**src/rtl/refill_arbiter_pkg.sv**
```systemverilog
// Shared constants for the cache refill arbiter: FSM state encodings,
// requester ids and burst/block geometry.
package refill_arbiter_pkg;

    // FSM state encodings
    localparam logic [1:0] ST_IDLE  = 2'd0;
    localparam logic [1:0] ST_GRANT = 2'd1;
    localparam logic [1:0] ST_FILL  = 2'd2;
    localparam logic [1:0] ST_DONE  = 2'd3;

    // Requester ids, also used as the value of last_served
    localparam logic REQ_I = 1'b0;
    localparam logic REQ_D = 1'b1;

    // Burst geometry: four 32-bit beats make one 128-bit block
    localparam int BEATS      = 4;
    localparam int WORD_BITS  = 32;
    localparam int BLOCK_BITS = BEATS * WORD_BITS;

endpackage

```
**src/rtl/refill_arbiter_rr_arbiter2.sv**
```systemverilog
// Two-way round-robin arbiter between the I-cache and D-cache miss requests.
// A decision is only taken while en is high; the winner is remembered in
// last_served so that the loser of a tie is preferred next time.
module rr_arbiter2
    import refill_arbiter_pkg::*;
(
    input  logic clk_inv,
    input  logic nrst,
    input  logic en,
    input  logic req_i,
    input  logic req_d,
    output logic grant_valid,
    output logic winner
);

    logic last_served;

    // Pick a winner: a lone requester wins, a tie goes to whoever was not served last
    always_comb begin
        grant_valid = en && (req_i || req_d);
        winner      = REQ_I;
        if (req_i && req_d) begin
            winner = (last_served == REQ_I) ? REQ_D : REQ_I;
        end else if (req_d) begin
            winner = REQ_D;
        end
    end

    // Remember the granted side; reset to D so that I wins the first tie
    always_ff @(posedge clk_inv) begin
        if (!nrst) begin
            last_served <= REQ_D;
        end else if (grant_valid) begin
            last_served <= winner;
        end
    end

endmodule

```
**src/rtl/refill_arbiter.sv**
```systemverilog
// Refill arbiter: shares the main-memory read port between the I-cache and
// D-cache miss paths. Grants one side round-robin, issues a 4-beat word burst
// for the missed block and assembles it into a 128-bit line.
// Optional feature macro: CRITICAL_WORD_FIRST_EN - when defined the burst
// starts at the missed word and wraps; otherwise it always runs 0,1,2,3.
// Either way every word lands in its own slot of o_data_block.
module refill_arbiter
    import refill_arbiter_pkg::*;
#(
    parameter int ADDR_BITS = 12
) (
    input  logic                    clk_inv,
    input  logic                    nrst,
    input  logic                    i_req_i,
    input  logic [ADDR_BITS-3:0]    i_addr_i,
    input  logic                    i_req_d,
    input  logic [ADDR_BITS-3:0]    i_addr_d,
    input  logic                    i_ready_mm,
    input  logic [WORD_BITS-1:0]    i_data_from_mem,
    output logic                    o_mem_en,
    output logic [ADDR_BITS-3:0]    o_addr_to_mem,
    output logic                    o_gnt_i,
    output logic                    o_gnt_d,
    output logic [BLOCK_BITS-1:0]   o_data_block,
    output logic                    o_done_i,
    output logic                    o_done_d,
    output logic                    o_busy
);

    logic [1:0]             state;
    logic                   gnt_i;
    logic                   gnt_d;
    logic [ADDR_BITS-5:0]   base;
    logic [1:0]             offset;
    logic [1:0]             count;
    logic [1:0]             beat_idx;
    logic [WORD_BITS-1:0]   slot [BEATS];
    logic                   arb_valid;
    logic                   arb_winner;
    logic                   beat_accept;

    rr_arbiter2 u_arb (
        .clk_inv     (clk_inv),
        .nrst        (nrst),
        .en          (state == ST_IDLE),
        .req_i       (i_req_i),
        .req_d       (i_req_d),
        .grant_valid (arb_valid),
        .winner      (arb_winner)
    );

`ifdef CRITICAL_WORD_FIRST_EN
    // Start at the missed word and wrap around the block
    assign beat_idx = offset + count;
`else
    // Fixed ascending order; the missed-word offset does not affect the burst
    logic unused_offset;
    assign unused_offset = ^offset;
    assign beat_idx      = count;
`endif

    assign beat_accept = (state == ST_FILL) && i_ready_mm;

    // Main FSM plus grant, latched address, beat counter and block buffer
    always_ff @(posedge clk_inv) begin
        if (!nrst) begin
            state  <= ST_IDLE;
            gnt_i  <= 1'b0;
            gnt_d  <= 1'b0;
            base   <= '0;
            offset <= '0;
            count  <= '0;
            for (int k = 0; k < BEATS; k++) begin
                slot[k] <= '0;
            end
        end else begin
            case (state)
                ST_IDLE: begin
                    if (arb_valid) begin
                        state <= ST_GRANT;
                        gnt_i <= (arb_winner == REQ_I);
                        gnt_d <= (arb_winner == REQ_D);
                    end
                end
                ST_GRANT: begin
                    if (gnt_i) begin
                        base   <= i_addr_i[ADDR_BITS-3:2];
                        offset <= i_addr_i[1:0];
                    end else begin
                        base   <= i_addr_d[ADDR_BITS-3:2];
                        offset <= i_addr_d[1:0];
                    end
                    count <= '0;
                    state <= ST_FILL;
                end
                ST_FILL: begin
                    if (beat_accept) begin
                        slot[beat_idx] <= i_data_from_mem;
                        count          <= count + 2'd1;
                        if (count == 2'd3) begin
                            state <= ST_DONE;
                        end
                    end
                end
                ST_DONE: begin
                    state <= ST_IDLE;
                    gnt_i <= 1'b0;
                    gnt_d <= 1'b0;
                end
                default: begin
                    state <= ST_IDLE;
                end
            endcase
        end
    end

    // Outputs decoded from the current state and the latched grant/address
    always_comb begin
        o_mem_en      = (state == ST_FILL);
        o_addr_to_mem = (state == ST_FILL) ? {base, beat_idx} : '0;
        o_gnt_i       = gnt_i;
        o_gnt_d       = gnt_d;
        o_done_i      = (state == ST_DONE) && gnt_i;
        o_done_d      = (state == ST_DONE) && gnt_d;
        o_busy        = (state != ST_IDLE);
        o_data_block  = {slot[0], slot[1], slot[2], slot[3]};
    end

endmodule
```
**config.mk**
```make
export PLATFORM = ihp-sg13g2
export DESIGN_NAME = refill_arbiter
export DESIGN_NICKNAME = d
export VERILOG_FILES = /design/src/rtl/refill_arbiter_pkg.sv /design/src/rtl/refill_arbiter_rr_arbiter2.sv /design/src/rtl/refill_arbiter.sv
export SDC_FILE = /design/constraint.sdc
export NUM_CORES = 1
export LEC_CHECK = 0
export BUFFER_PORTS_ARGS = -buffer_cell sg13g2_buf_2
export CAP_MARGIN = 5
export CORE_MARGIN = 24
export CORE_UTILIZATION = 50
export DETAILED_ROUTE_END_ITERATION = 10
export GPL_ROUTABILITY_DRIVEN = 0
export PLACE_DENSITY = 0.77
export SLEW_MARGIN = 40
export SYNTH_ARGS = -nofsm -noshare
export SYNTH_HDL_FRONTEND = slang
export SYNTH_HIERARCHICAL = 1
export SYNTH_SLANG_ARGS = --single-unit
```
**constraint.sdc**
```tcl
create_clock -name clk_inv -period 1.18 [get_ports clk_inv]
set_input_delay 0.118 -clock clk_inv [delete_from_list [all_inputs] [get_ports clk_inv]]
set_output_delay 0.118 -clock clk_inv [all_outputs]
set_load 0.1 [all_outputs]
```
# Word-level counts from Yosys, hierarchy flattened
# Memories as Yosys holds them, arrays and structs flattened.
# Cells that the tools add are included.
dict set report totals {
  word_cells 53
  regBits 15
  ram_bits 128
  output_inout_bits 144
  inputBits 57
  memories 1
}
dict set report op_classes {
  muxes 23
  n_reduce_logical 14
  addsub 1
  eq_ne 7
  bitwise 1
}
# name depth word_bits read_ports rd_clocked_by_memory_dff write_ports line_no
set memory_table {}
lappend memory_table {slot 4 32 4 0 4 refill_arbiter.sv:37} ;# logic [WORD_BITS-1:0] slot [BEATS];
# operator n
set op_table {}
lappend op_table {{$mux 32} 1}
lappend op_table {{$reduce_or 32->1} 1}
lappend op_table {{$mux 1} 11}
lappend op_table {{$mux 10} 1}
lappend op_table {{$mux 2} 5}
lappend op_table {{$mux 8} 1}
lappend op_table {{$pmux 2 s4} 1}
lappend op_table {{$eq 2x2->1 const B} 3}
lappend op_table {{$reduce_bool 2->1} 3}
lappend op_table {{$logic_and 1x1->1} 5}
lappend op_table {{$ne 2x1->1 const B} 2}
lappend op_table {{$pmux 1 s2} 2}
lappend op_table {{$pmux 2 s2} 1}
lappend op_table {{$reduce_and 2->1} 2}
lappend op_table {{$reduce_and 3->1} 1}
lappend op_table {{$add 2x1->2 const B} 1}
lappend op_table {{$eq 2x1->1 const B} 1}
lappend op_table {{$logic_not 2->1} 1}
lappend op_table {{$ne 2x2->1 const B} 1}
lappend op_table {{$logic_or 1x1->1} 1}
lappend op_table {{$not 1->1} 1}

# Depth between registers and ports, before layout
# Gate-level depths: netlist (run 1).
dict set report depth {
  depth_word 8
  mapped_depth 7
  mapped_depth_nobuf 6
}

# Modules after synthesis
# The synthesis (run 1) kept the hierarchy.
# mod cells_each area_per_inst_um2 instances seq_area_each_um2
set by_module_without_submodules {}
lappend by_module_without_submodules {refill_arbiter 563 11840.7 1 6956.4}
lappend by_module_without_submodules {rr_arbiter2 9 116.1 1 49.0}

# Least setup slack after synthesis (run 1)
# OpenSTA, ideal clock, no wires.
dict set report synth_timing {
  path_type {reg2out}
  startpoint {register state[1]}
  endpoint {output port o_addr_to_mem[0]}
  path_buffers 2
  required_ns 1.062
  arrival_ns 1.299
  slack_ns -0.237
  path_stages_with_launch 5
  path_cell_list {dfrbpq_1 > buf_2 > nor2b_1 > buf_1 > and2_1}
}
dict set report synth_between {
  elab_chain_len 2
}
# item line_no
set synth_rtl {}
lappend synth_rtl {{from (decl)} refill_arbiter.sv:30} ;# logic [1:0] state;
lappend synth_rtl {{from (signal assigned)} refill_arbiter.sv:67} ;# state <= ST_IDLE;
lappend synth_rtl {{from (signal assigned)} refill_arbiter.sv:80} ;# state <= ST_GRANT;
lappend synth_rtl {{from (signal assigned)} refill_arbiter.sv:94} ;# state <= ST_FILL;
lappend synth_rtl {{$eq 2x2->1} -}
lappend synth_rtl {{net o_mem_en} refill_arbiter.sv:20} ;# output logic o_mem_en,
lappend synth_rtl {{$mux 10} refill_arbiter.sv:120} ;# o_addr_to_mem = (state == ST_FILL) ? {base, beat_idx} : '0;
lappend synth_rtl {{to (decl)} refill_arbiter.sv:21} ;# output logic [ADDR_BITS-3:0] o_addr_to_mem,
# The timed path passes the listed nets, and every way through them passes these cells.

# Final worst setup path (run 1)
dict set report layout_timing {
  startpoint {register state[1]}
  endpoint {output port o_addr_to_mem[5]}
}
dict set report layout_between {
  elab_chain_len 2
}
# item line_no
set layout_rtl {}
lappend layout_rtl {{$eq 2x2->1} refill_arbiter.sv:120}
lappend layout_rtl {{$mux 10} refill_arbiter.sv:120}
# Every way passes these cells.

==> metrics.csv, run 1 <==
metric,value,unit
"CP delay by family, top",simple AND/OR/NAND/NOR gates,
port buffer count,196,
Starting DRT DRC Count,233,
width of the chip,203,um
"most common cell after layout, fill and taps aside",buf_2,
first-pass GRT wire length,42900,um
synthesized area,12000,um2
max-fanout violation count,1,
final wirelength,28600,um
# nets final,1078,
Critical Path Max Stage Delay,0.21,ns
DRT Metal2 WL,15900,um
Synth Flop Type,dfrbpq_1,
antenna violations before repair,0,
Max VDD drop,0.00743,V
WP buf/inv,2,
CP arrival,1.06,ns
leak pwr,527,nW
remaining antenna violation count,0,
crit end category,output pin,
core footprint,23400,um2
clk slew on worst S/H paths,0.03,ns
Final WS setup,0.00506,ns
Die ar.,41100,um2
# rows,40,
Final TNS setup,0,ns
Post-Syn Instances,572,
Total GRT Usage,9.32,%
Metal4 WL,283,um
CTS Sinks,143,
clock latency on the worst-skew pair,0.38,ns
fin crit share,99.6,%
critical path required time,1.06,ns
dpl ws,0.0227,ns
worst slew pin tran,0.239,ns
P&R area growth vs syn,47.0,%
Hold WC Path Type,in2reg,
drt pass-1 iters,4,
H-tree levels,5,
status,finished with violations,
Cell variety after synth,23,
CTS tree,done,
Peak Freq,851,MHz
hpwl dp,21100,um
sequential share of the synthesized area,58.6,%
crit path max-delay cell type,dfrbpq_2,
Well Taps,0,
WS Path Type,reg2out,
Tot Pwr,13.8,mW
DR DRC count,0,
largest net degree at the start of global routing,17,
Final setup viols,0,
final hold vios,0,
routed vias,5149,
proportion of layout cells with a drive suffix above 1,28.7,%
"flops & latches, synth",143,
Longest Clk Path Bufs,3,
Synth Warn #,4,
CTS root buffer,buf_8,
crit-path cells,nor2b_2 -> buf_8 -> and2_2 -> buf_16,
TritonCTS Buffers,49,
syn_area_per_cell,20.9,um2
failing checks,max-fanout violations,
DR vias/cell,4.98,
Ports,201,
"Max FO, Critical Path",6,
Inserted Diodes,0,
Setup crit start kind,flop,
Worst slew margin,90.5,%
total congestion overflow,0,
RSZ-0062 raised after global routing,true,
Initial Util,51.2,%
WL Metal3,12400,um
Final min period,1.17,ns
fin. max-slew vios,0,
drt wl/cell,27.7,um
Power Dens Cells,784,nW/um2
clock skew,0.0134,ns
"commonest non-fill, non-tap cells in the layout","196 x buf_2, 143 x tiehi, 140 x dfrbpq_1",
die height,203,um
max-cap violations,0,
number of global-route vias before repair,5737,
-- routing by layer --
metal	share of wire [%]	track usage [%]	vias to the layer above
Metal5	0	0	-
Metal4	0.99	0	0
Metal3	43	14.6	58
Metal2	56	23.7	2311
Metal1	-	-	2780
-- what timing repair did --
item | CTS | global route
setup buffers | 2 | 1
pin swaps | 4 | 1
gates resized for setup | 28 | 17
hold buffers | 34 | 0
setup endpoints to repair | 14 | 40
hold endpoints to repair | 119 | 0
-- power breakdown --
group	internal, mW	switching (mW)
combinational	0.462	0.711
clock	4.05	1.77
sequential	6.73	0.0530
-- worst paths after layout --
kind | start | to | slack (ns) | cells past startpoint
hold reg to reg | base[6] | base[6] | 0.30 | 2
hold / removal | i_req_i | u_arb/last_served | 0.04 | 3
setup reg to reg | state[0] | slot[1][21] | 0.05 | 6
setup / recovery | state[1] | o_addr_to_mem[5] | 0.005 | 4
-- sequential cells by signal, summed over array words and instances, names as in the netlist --
register           cells
o_gnt_i                1
slot                 128
state                  2
u_arb/last_served      1
base                   8
o_gnt_d                1
beat_idx               2
-- cell families (layout without fill, tap and decap cells) --
kind of cell,Yosys count,count (layout),synth area share [%]
buf+inv,81,402,5.81
flops,143,143,58.6
mux,105,105,15.9
simple gates,187,187,14.4
other cells,2,143,0.121
compound gates,54,54,5.11
-- worst reg2reg max path, delay by kind of cell (launching register included) --
kind | cells | stage delay (ns)
buf+inv | 3 | 0.42
flops | 1 | 0.19
mux | 1 | 0.17
simple gates | 2 | 0.24
-- layout make-up --
type | count | area, um2
Clock inverter | 15 | 81.6
Clock buffer | 49 | 1500
Tie cell | 143 | 1040
Timing Repair Buffer | 299 | 3470
Multi-Input combinational cell | 346 | 4260
Fill cell | 938 | 5790
Inverter | 39 | 212
Sequential cell | 143 | 7010
-- cell usage after synthesis, drive strengths merged (4+ instances only) --
cell type	instances	share of area, %
a21oi	15	1.1
mux2	105	16
o21ai	4	0.30
buf	42	4.0
nand2	11	0.67
nor2b	6	0.46
inv	39	1.8
nor3	35	2.8
dfrbpq	143	59
nand2b	12	0.91
and3	4	0.42
a21o	32	3.4
nand3b	4	0.42
and2	108	8.2
-- metrics by stage --
step	instances	area [um2]	util [%]	hold slack (ns)
after floorplan	713	13000	-	0.183
after global placement	933	15100	64.4	0.288
after detailed placement	933	15100	64.4	0.292
after CTS	1033	17400	74.6	0.0243
after global routing	1034	17600	75.2	0.0479
final	1034	17600	75.2	0.0369
Note: power is estimated with default switching activity, not from simulation.
==> inputs of run 2 (changes only) <==
Settings changed: ABC_AREA set to 1, PLACE_DENSITY 0.77 to 0.9.
==> metrics.csv, run 2 <==
metric,value,unit,change
"most common cell after layout, fill and taps aside",nand2_1,,was buf_2
Synth Warn #,4,,unchanged
Metal4 Usage GRT,0.259,%,was 0%
CTS root buffer,buf_8,,unchanged
Final min period,1.17,ns,about the same
syn_area_per_cell,16.7,um2,was 20.9 um2
max-fanout violation count,1,,unchanged
"Max FO, Critical Path",8,,was 6
Peak Freq,857,MHz,was 851 MHz
RSZ-0062 raised after global routing,true,,unchanged
number of global-route vias before repair,6079,,was 5737
max-cap violations,0,,unchanged
clock skew,0.00676,ns,was 0.0134 ns
hpwl dp,22600,um,was 21100 um
Initial Util,51.2,%,about the same
hold slack,0.0338,ns,was 0.0369 ns
Synth Flop Type,dfrbpq_1,,unchanged
r2r setup slk,0.05,ns,about the same
CP arrival,1.05,ns,was 1.06 ns
port buffer count,196,,unchanged
status,finished with violations,,unchanged
fin. max-slew vios,0,,unchanged
total congestion overflow,0,,unchanged
TritonCTS Buffers,49,,unchanged
"commonest non-fill, non-tap cells in the layout","311 x nand2_1, 204 x buf_2, 143 x tiehi",,"was 196 x buf_2, 143 x tiehi, 140 x dfrbpq_1"
CTS tree,done,,unchanged
# rows,39,,was 40
register bank with the most flops,slot,,unchanged
DR DRC count,0,,unchanged
Setup crit start kind,flop,,unchanged
Metal3 Use GR,14.9,%,was 14.6%
Final WS setup,0.0131,ns,was 0.00506 ns
final hold vios,0,,unchanged
first-pass GRT wire length,46800,um,was 42900 um
most frequent cell after synthesis,nand2_1,,was dfrbpq_1
synthesized area,11400,um2,was 12000 um2
width of the chip,199,um,was 203 um
clock latency on the worst-skew pair,0.37,ns,was 0.38 ns
WS Path Type,reg2out,,unchanged
Longest Clk Path Bufs,3,,unchanged
Final setup viols,0,,unchanged
critical path required time,1.06,ns,about the same
final instance area,17100,um2,was 17600 um2
CTS Sinks,143,,unchanged
sequential share of the synthesized area,61.6,%,was 58.6%
dpl ws,-0.0377,ns,was 0.0227 ns
fin crit share,98.9,%,was 99.6%
storage element area,7010,um2,about the same
worst slew pin tran,0.235,ns,was 0.239 ns
max FFs per register,128,,unchanged
crit end category,output pin,,unchanged
placed cells,1044,,was 933
Synth area leaders,"dfrbpq_1 62%, nand2_1 20%, nand3_1 5.8%",,"was dfrbpq_1 59%, mux2_1 16%, and2_1 8.2%"
busiest grt layer,Metal2,,unchanged
largest net degree at the start of global routing,17,,unchanged
failing checks,max-fanout violations,,unchanged
Layout Cells excl Fill,1162,,was 1034
Well Taps,0,,unchanged
remaining antenna violation count,0,,unchanged
drt pass-1 iters,5,,was 4
DR vias/cell,5.29,,was 4.98
H-tree levels,5,,unchanged
Metal2 GRT Util,29.5,%,was 23.7%
Inserted Diodes,0,,unchanged
antenna violations before repair,0,,unchanged
Worst slew margin,90.6,%,was 90.5%
Starting DRT DRC Count,499,,was 233
drt wl/cell,27.9,um,was 27.7 um
Power Dens Cells,884,nW/um2,was 784 nW/um2
Commonest cells post-synth,"314 x nand2_1, 143 x dfrbpq_1, 73 x nand3_1",,"was 143 x dfrbpq_1, 108 x and2_1, 105 x mux2_1"
cell taking the most area after synthesis,dfrbpq_1,,unchanged
P&R area growth vs syn,50.7,%,was 47.0%
Post-Syn Instances,681,,was 572
Max VDD drop,0.0113,V,was 0.00743 V
multi-input combinational cell area,3900,um2,was 4260 um2
die height,199,um,was 203 um
biggest regs,"slot (128), base (8)",,unchanged
post-synth top area share,61.6,%,was 58.6%
Die ar.,39500,um2,was 41100 um2
"flops & latches, synth",143,,unchanged
Hold WC Path Type,in2reg,,unchanged
core footprint,22200,um2,was 23400 um2
# nets final,1206,,was 1078
Cell variety after synth,23,,unchanged
Layout Utilization,77.2,%,was 75.2%
clk slew on worst S/H paths,0.03,ns,about the same
final wirelength,32400,um,was 28600 um
routed vias,6149,,was 5149
Placed Area,14400,um2,was 15100 um2
proportion of layout cells with a drive suffix above 1,28.4,%,was 28.7%
Total GRT Usage,10.7,%,was 9.32%
# fillers,874,,was 938
leak pwr,474,nW,was 527 nW
Ports,201,,unchanged
run 2: area by class of cell:
type                            instances  share of cell area [%]
Clock buffer                           49                    8.77
Clock inverter                         15                   0.476
Inverter                               13                   0.455
Multi-Input combinational cell        483                    22.8
Sequential cell                       143                    40.9
Tie cell                              143                    6.05
Timing Repair Buffer                  316                    20.6
run 2: worst paths after layout:
path                                  start                 to  depth (start not counted)
worst max register to register     state[0]         slot[3][9]                          9
worst min-delay path                   nrst  u_arb/last_served                          3
worst max-delay path               state[0]   o_addr_to_mem[2]                          5
worst min register to register  slot[1][28]        slot[1][28]                          2
run 2: cells by family after synthesis:
family	after synthesis	share of synthesized area, %
AOI/OAI and AO/OA	32	2.74
buffers and inverters	53	4.34
DFF	143	61.6
other	2	0.128
and+or+nand+nor	451	31.2
run 2: what timing repair did:
action / 4_1_cts / 5_1_grt
endpoints found under the setup margin: 11 / 107
hold endpoints to repair: 130 / 0
pin swaps: 0 / 2
setup buffers: 0 / 5
hold buffers: 49 / 0
resized for setup: 22 / 34
run 2: metrics by stage:
| stage | setup TNS [ns] | total power, mW |
|---|---|---|
| 2_1_floorplan | -0.364 | 8.52 |
| 3_3_place_gp | 0 | 8.98 |
| 3_5_place_dp | -0.245 | 9.03 |
| 4_1_cts | 0 | 15.0 |
| 5_1_grt | -0.282 | 15.6 |
| 6_report | 0 | 15.2 |
run 2: routing by layer:
metal	vias to the layer above	wire [um]
Metal5	-	10
Metal2	2827	18000
Metal4	2	1620
Metal1	3073	-
Metal3	247	12700
run 2: where the power goes:
group | total [mW] | internal, mW | switching, mW
registers | 7.08 | 6.96 | 0.116
logic | 2.23 | 0.695 | 1.54
clock network | 5.84 | 4.05 | 1.79
run 2: critical path, stage by stage, from the launching register on:
cell and delay, ns:
dfrbpq_2 0.19, inv_4 0.03, nand2_2 0.10, buf_8 0.12, nor2b_1 0.10, buf_8 0.14
==> inputs of run 3 (changes only) <==
==> constraint.sdc (replaced) <==
create_clock -name clk_inv -period 1.18 [get_ports clk_inv]
set_input_delay 0.118 -clock clk_inv [delete_from_list [all_inputs] [get_ports clk_inv]]
set_output_delay 0.118 -clock clk_inv [all_outputs]
set_load 0.005 [all_outputs]
==> metrics.csv, run 3 (synthesized netlist as in run 2, its figures left out) <==
metric,value,unit,change
worst reg2reg path startpoint,state[0],,unchanged
WS Path Type,reg2reg,,was reg2out
worst slew pin tran,0.224,ns,was 0.235 ns
Final min period,1.12,ns,was 1.17 ns
Layout Utilization,76.7,%,was 77.2%
critical path required time,1.42,ns,was 1.06 ns
Well Taps,0,,unchanged
Critical Path Max Stage Delay,0.19,ns,about the same
hpwl dp,22500,um,was 22600 um
DR DRC count,0,,unchanged
# nets final,1217,,was 1206
status,finished with violations,,unchanged
fin crit share,94.9,%,was 98.9%
crit end category,flop,,was output pin
clk slew on worst S/H paths,0.02,ns,was 0.03 ns
CTS tree,done,,unchanged
register bank with the most flops,slot,,unchanged
Peak Freq,893,MHz,was 857 MHz
fin. max-slew vios,0,,unchanged
clock skew,0.00433,ns,was 0.00676 ns
CP arrival,1.36,ns,was 1.05 ns
largest net degree at the start of global routing,17,,unchanged
failing checks,max-fanout violations,,unchanged
max FFs per register,128,,unchanged
leak pwr,479,nW,was 474 nW
max-fanout violation count,1,,unchanged
CTS root buffer,buf_8,,unchanged
Power Dens Cells,841,nW/um2,was 884 nW/um2
final wirelength,30900,um,was 32400 um
Longest Clk Path Bufs,3,,unchanged
antenna violations before repair,0,,unchanged
clock latency on the worst-skew pair,0.37,ns,about the same
Hold WC Path Type,in2reg,,unchanged
Die ar.,39500,um2,unchanged
total congestion overflow,0,,unchanged
start point of the worst hold path,i_req_i,,was nrst
first-pass GRT wire length,45100,um,was 46800 um
Inserted Diodes,0,,unchanged
remaining antenna violation count,0,,unchanged
final hold vios,0,,unchanged
Total GRT Usage,10.3,%,was 10.7%
"most common cell after layout, fill and taps aside",nand2_1,,unchanged
biggest regs,"slot (128), base (8)",,unchanged
"Max FO, Critical Path",7,,was 8
port buffer count,196,,unchanged
Final TNS setup,0,ns,unchanged
P&R area growth vs syn,49.8,%,was 50.7%
CTS Sinks,143,,unchanged
Max VDD drop,0.0298,V,was 0.0113 V
routed vias,6043,,was 6149
Ports,201,,unchanged
"commonest non-fill, non-tap cells in the layout","313 x nand2_1, 216 x buf_2, 143 x tiehi",,"was 311 x nand2_1, 204 x buf_2, 143 x tiehi"
DR vias/cell,5.15,,was 5.29
Starting DRT DRC Count,585,,was 499
"most used cell, CP",nand2_1,,was buf_8
# rows,39,,unchanged
TritonCTS Buffers,49,,unchanged
H-tree levels,5,,unchanged
Setup crit start kind,flop,,unchanged
hold slack,0.0305,ns,was 0.0338 ns
number of global-route vias before repair,5991,,was 6079
die height,199,um,unchanged
drt pass-1 iters,5,,unchanged
core footprint,22200,um2,unchanged
max-cap violations,0,,unchanged
Worst slew margin,91.1,%,was 90.6%
proportion of layout cells with a drive suffix above 1,27.5,%,was 28.4%
width of the chip,199,um,unchanged
Initial Util,51.2,%,unchanged
Final setup viols,0,,unchanged
crit-path cells,inv_4 -> nand2_2 -> nor2_2 -> buf_8 -> a21oi_2 -> buf_4 -> buf_1 -> nand2_1 -> nand2_1,,was inv_4 -> nand2_2 -> buf_8 -> nor2b_1 -> buf_8
crit path max-delay cell type,dfrbpq_2,,unchanged
drt wl/cell,26.4,um,was 27.9 um
CP startpoint,state[0],,unchanged
==> run 3: cell count changes in the layout (fill, tap and decap cells not counted), sizes merged <==
cell         before  now
buf             316  326
dlygate4sd3      49   50
==> run 3: critical path, delay by kind of cell, from the launching register on <==
kind                   cells  cell delay, ns
AOI/OAI and AO/OA          1            0.07
buffers and inverters      4            0.38
and+or+nand+nor            4            0.36
DFF                        1            0.19
==> run 3: path summary, 6_finish.rpt <==
kind                        to  slack [ns]  cells after the start
max                slot[1][24]        0.06                      9
min          u_arb/last_served        0.03                      4
max reg2reg        slot[1][24]        0.06                      9
min reg2reg        slot[1][14]        0.28                      2
==> run 3: metrics by stage <==
| step | setup slack, ns | area, um2 | std cells | power [mW] |
|---|---|---|---|---|
| after floorplan | 0.155 | 12400 | 822 | 7.84 |
| after global placement | -0.0691 | 14400 | 1047 | 8.31 |
| after detailed placement | -0.0872 | 14400 | 1047 | 8.35 |
| after CTS | 0.0114 | 16800 | 1162 | 14.2 |
| after global routing | -0.0292 | 17000 | 1173 | 14.8 |
| final | 0.0604 | 17000 | 1173 | 14.3 |
==> run 3: area by class of cell <==
class	instances	area [um2]
clock buffer	49	1500
clock inverter	15	81.6
fill	871	5180
inverter	13	78.0
multi-input combinational	483	3890
sequential	143	7010
tie	143	1040
timing repair buffer	327	3450
==> run 3: metal layers <==
layer	part of all wire (%)	GRT usage (%)	routed length, um
Metal2	55	27.7	17100
Metal3	40	14.8	12500
Metal5	0	0	0
Metal4	4.5	0.315	1390
==> run 3: timing repair <==
item | 4_1_cts | 5_1_grt
pin swaps | 1 | 6
hold buffers | 49 | 1
setup endpoints to repair | 50 | 108
resized for setup | 4 | 19
hold endpoints to repair | 132 | 1
setup buffers | 2 | 12
==> run 3: power breakdown <==
part	internal (mW)	switching (mW)	total, mW
sequential	6.96	0.109	7.07
clock	4.05	1.75	5.81
combinational	0.620	0.837	1.46
total	11.6	2.70	14.3
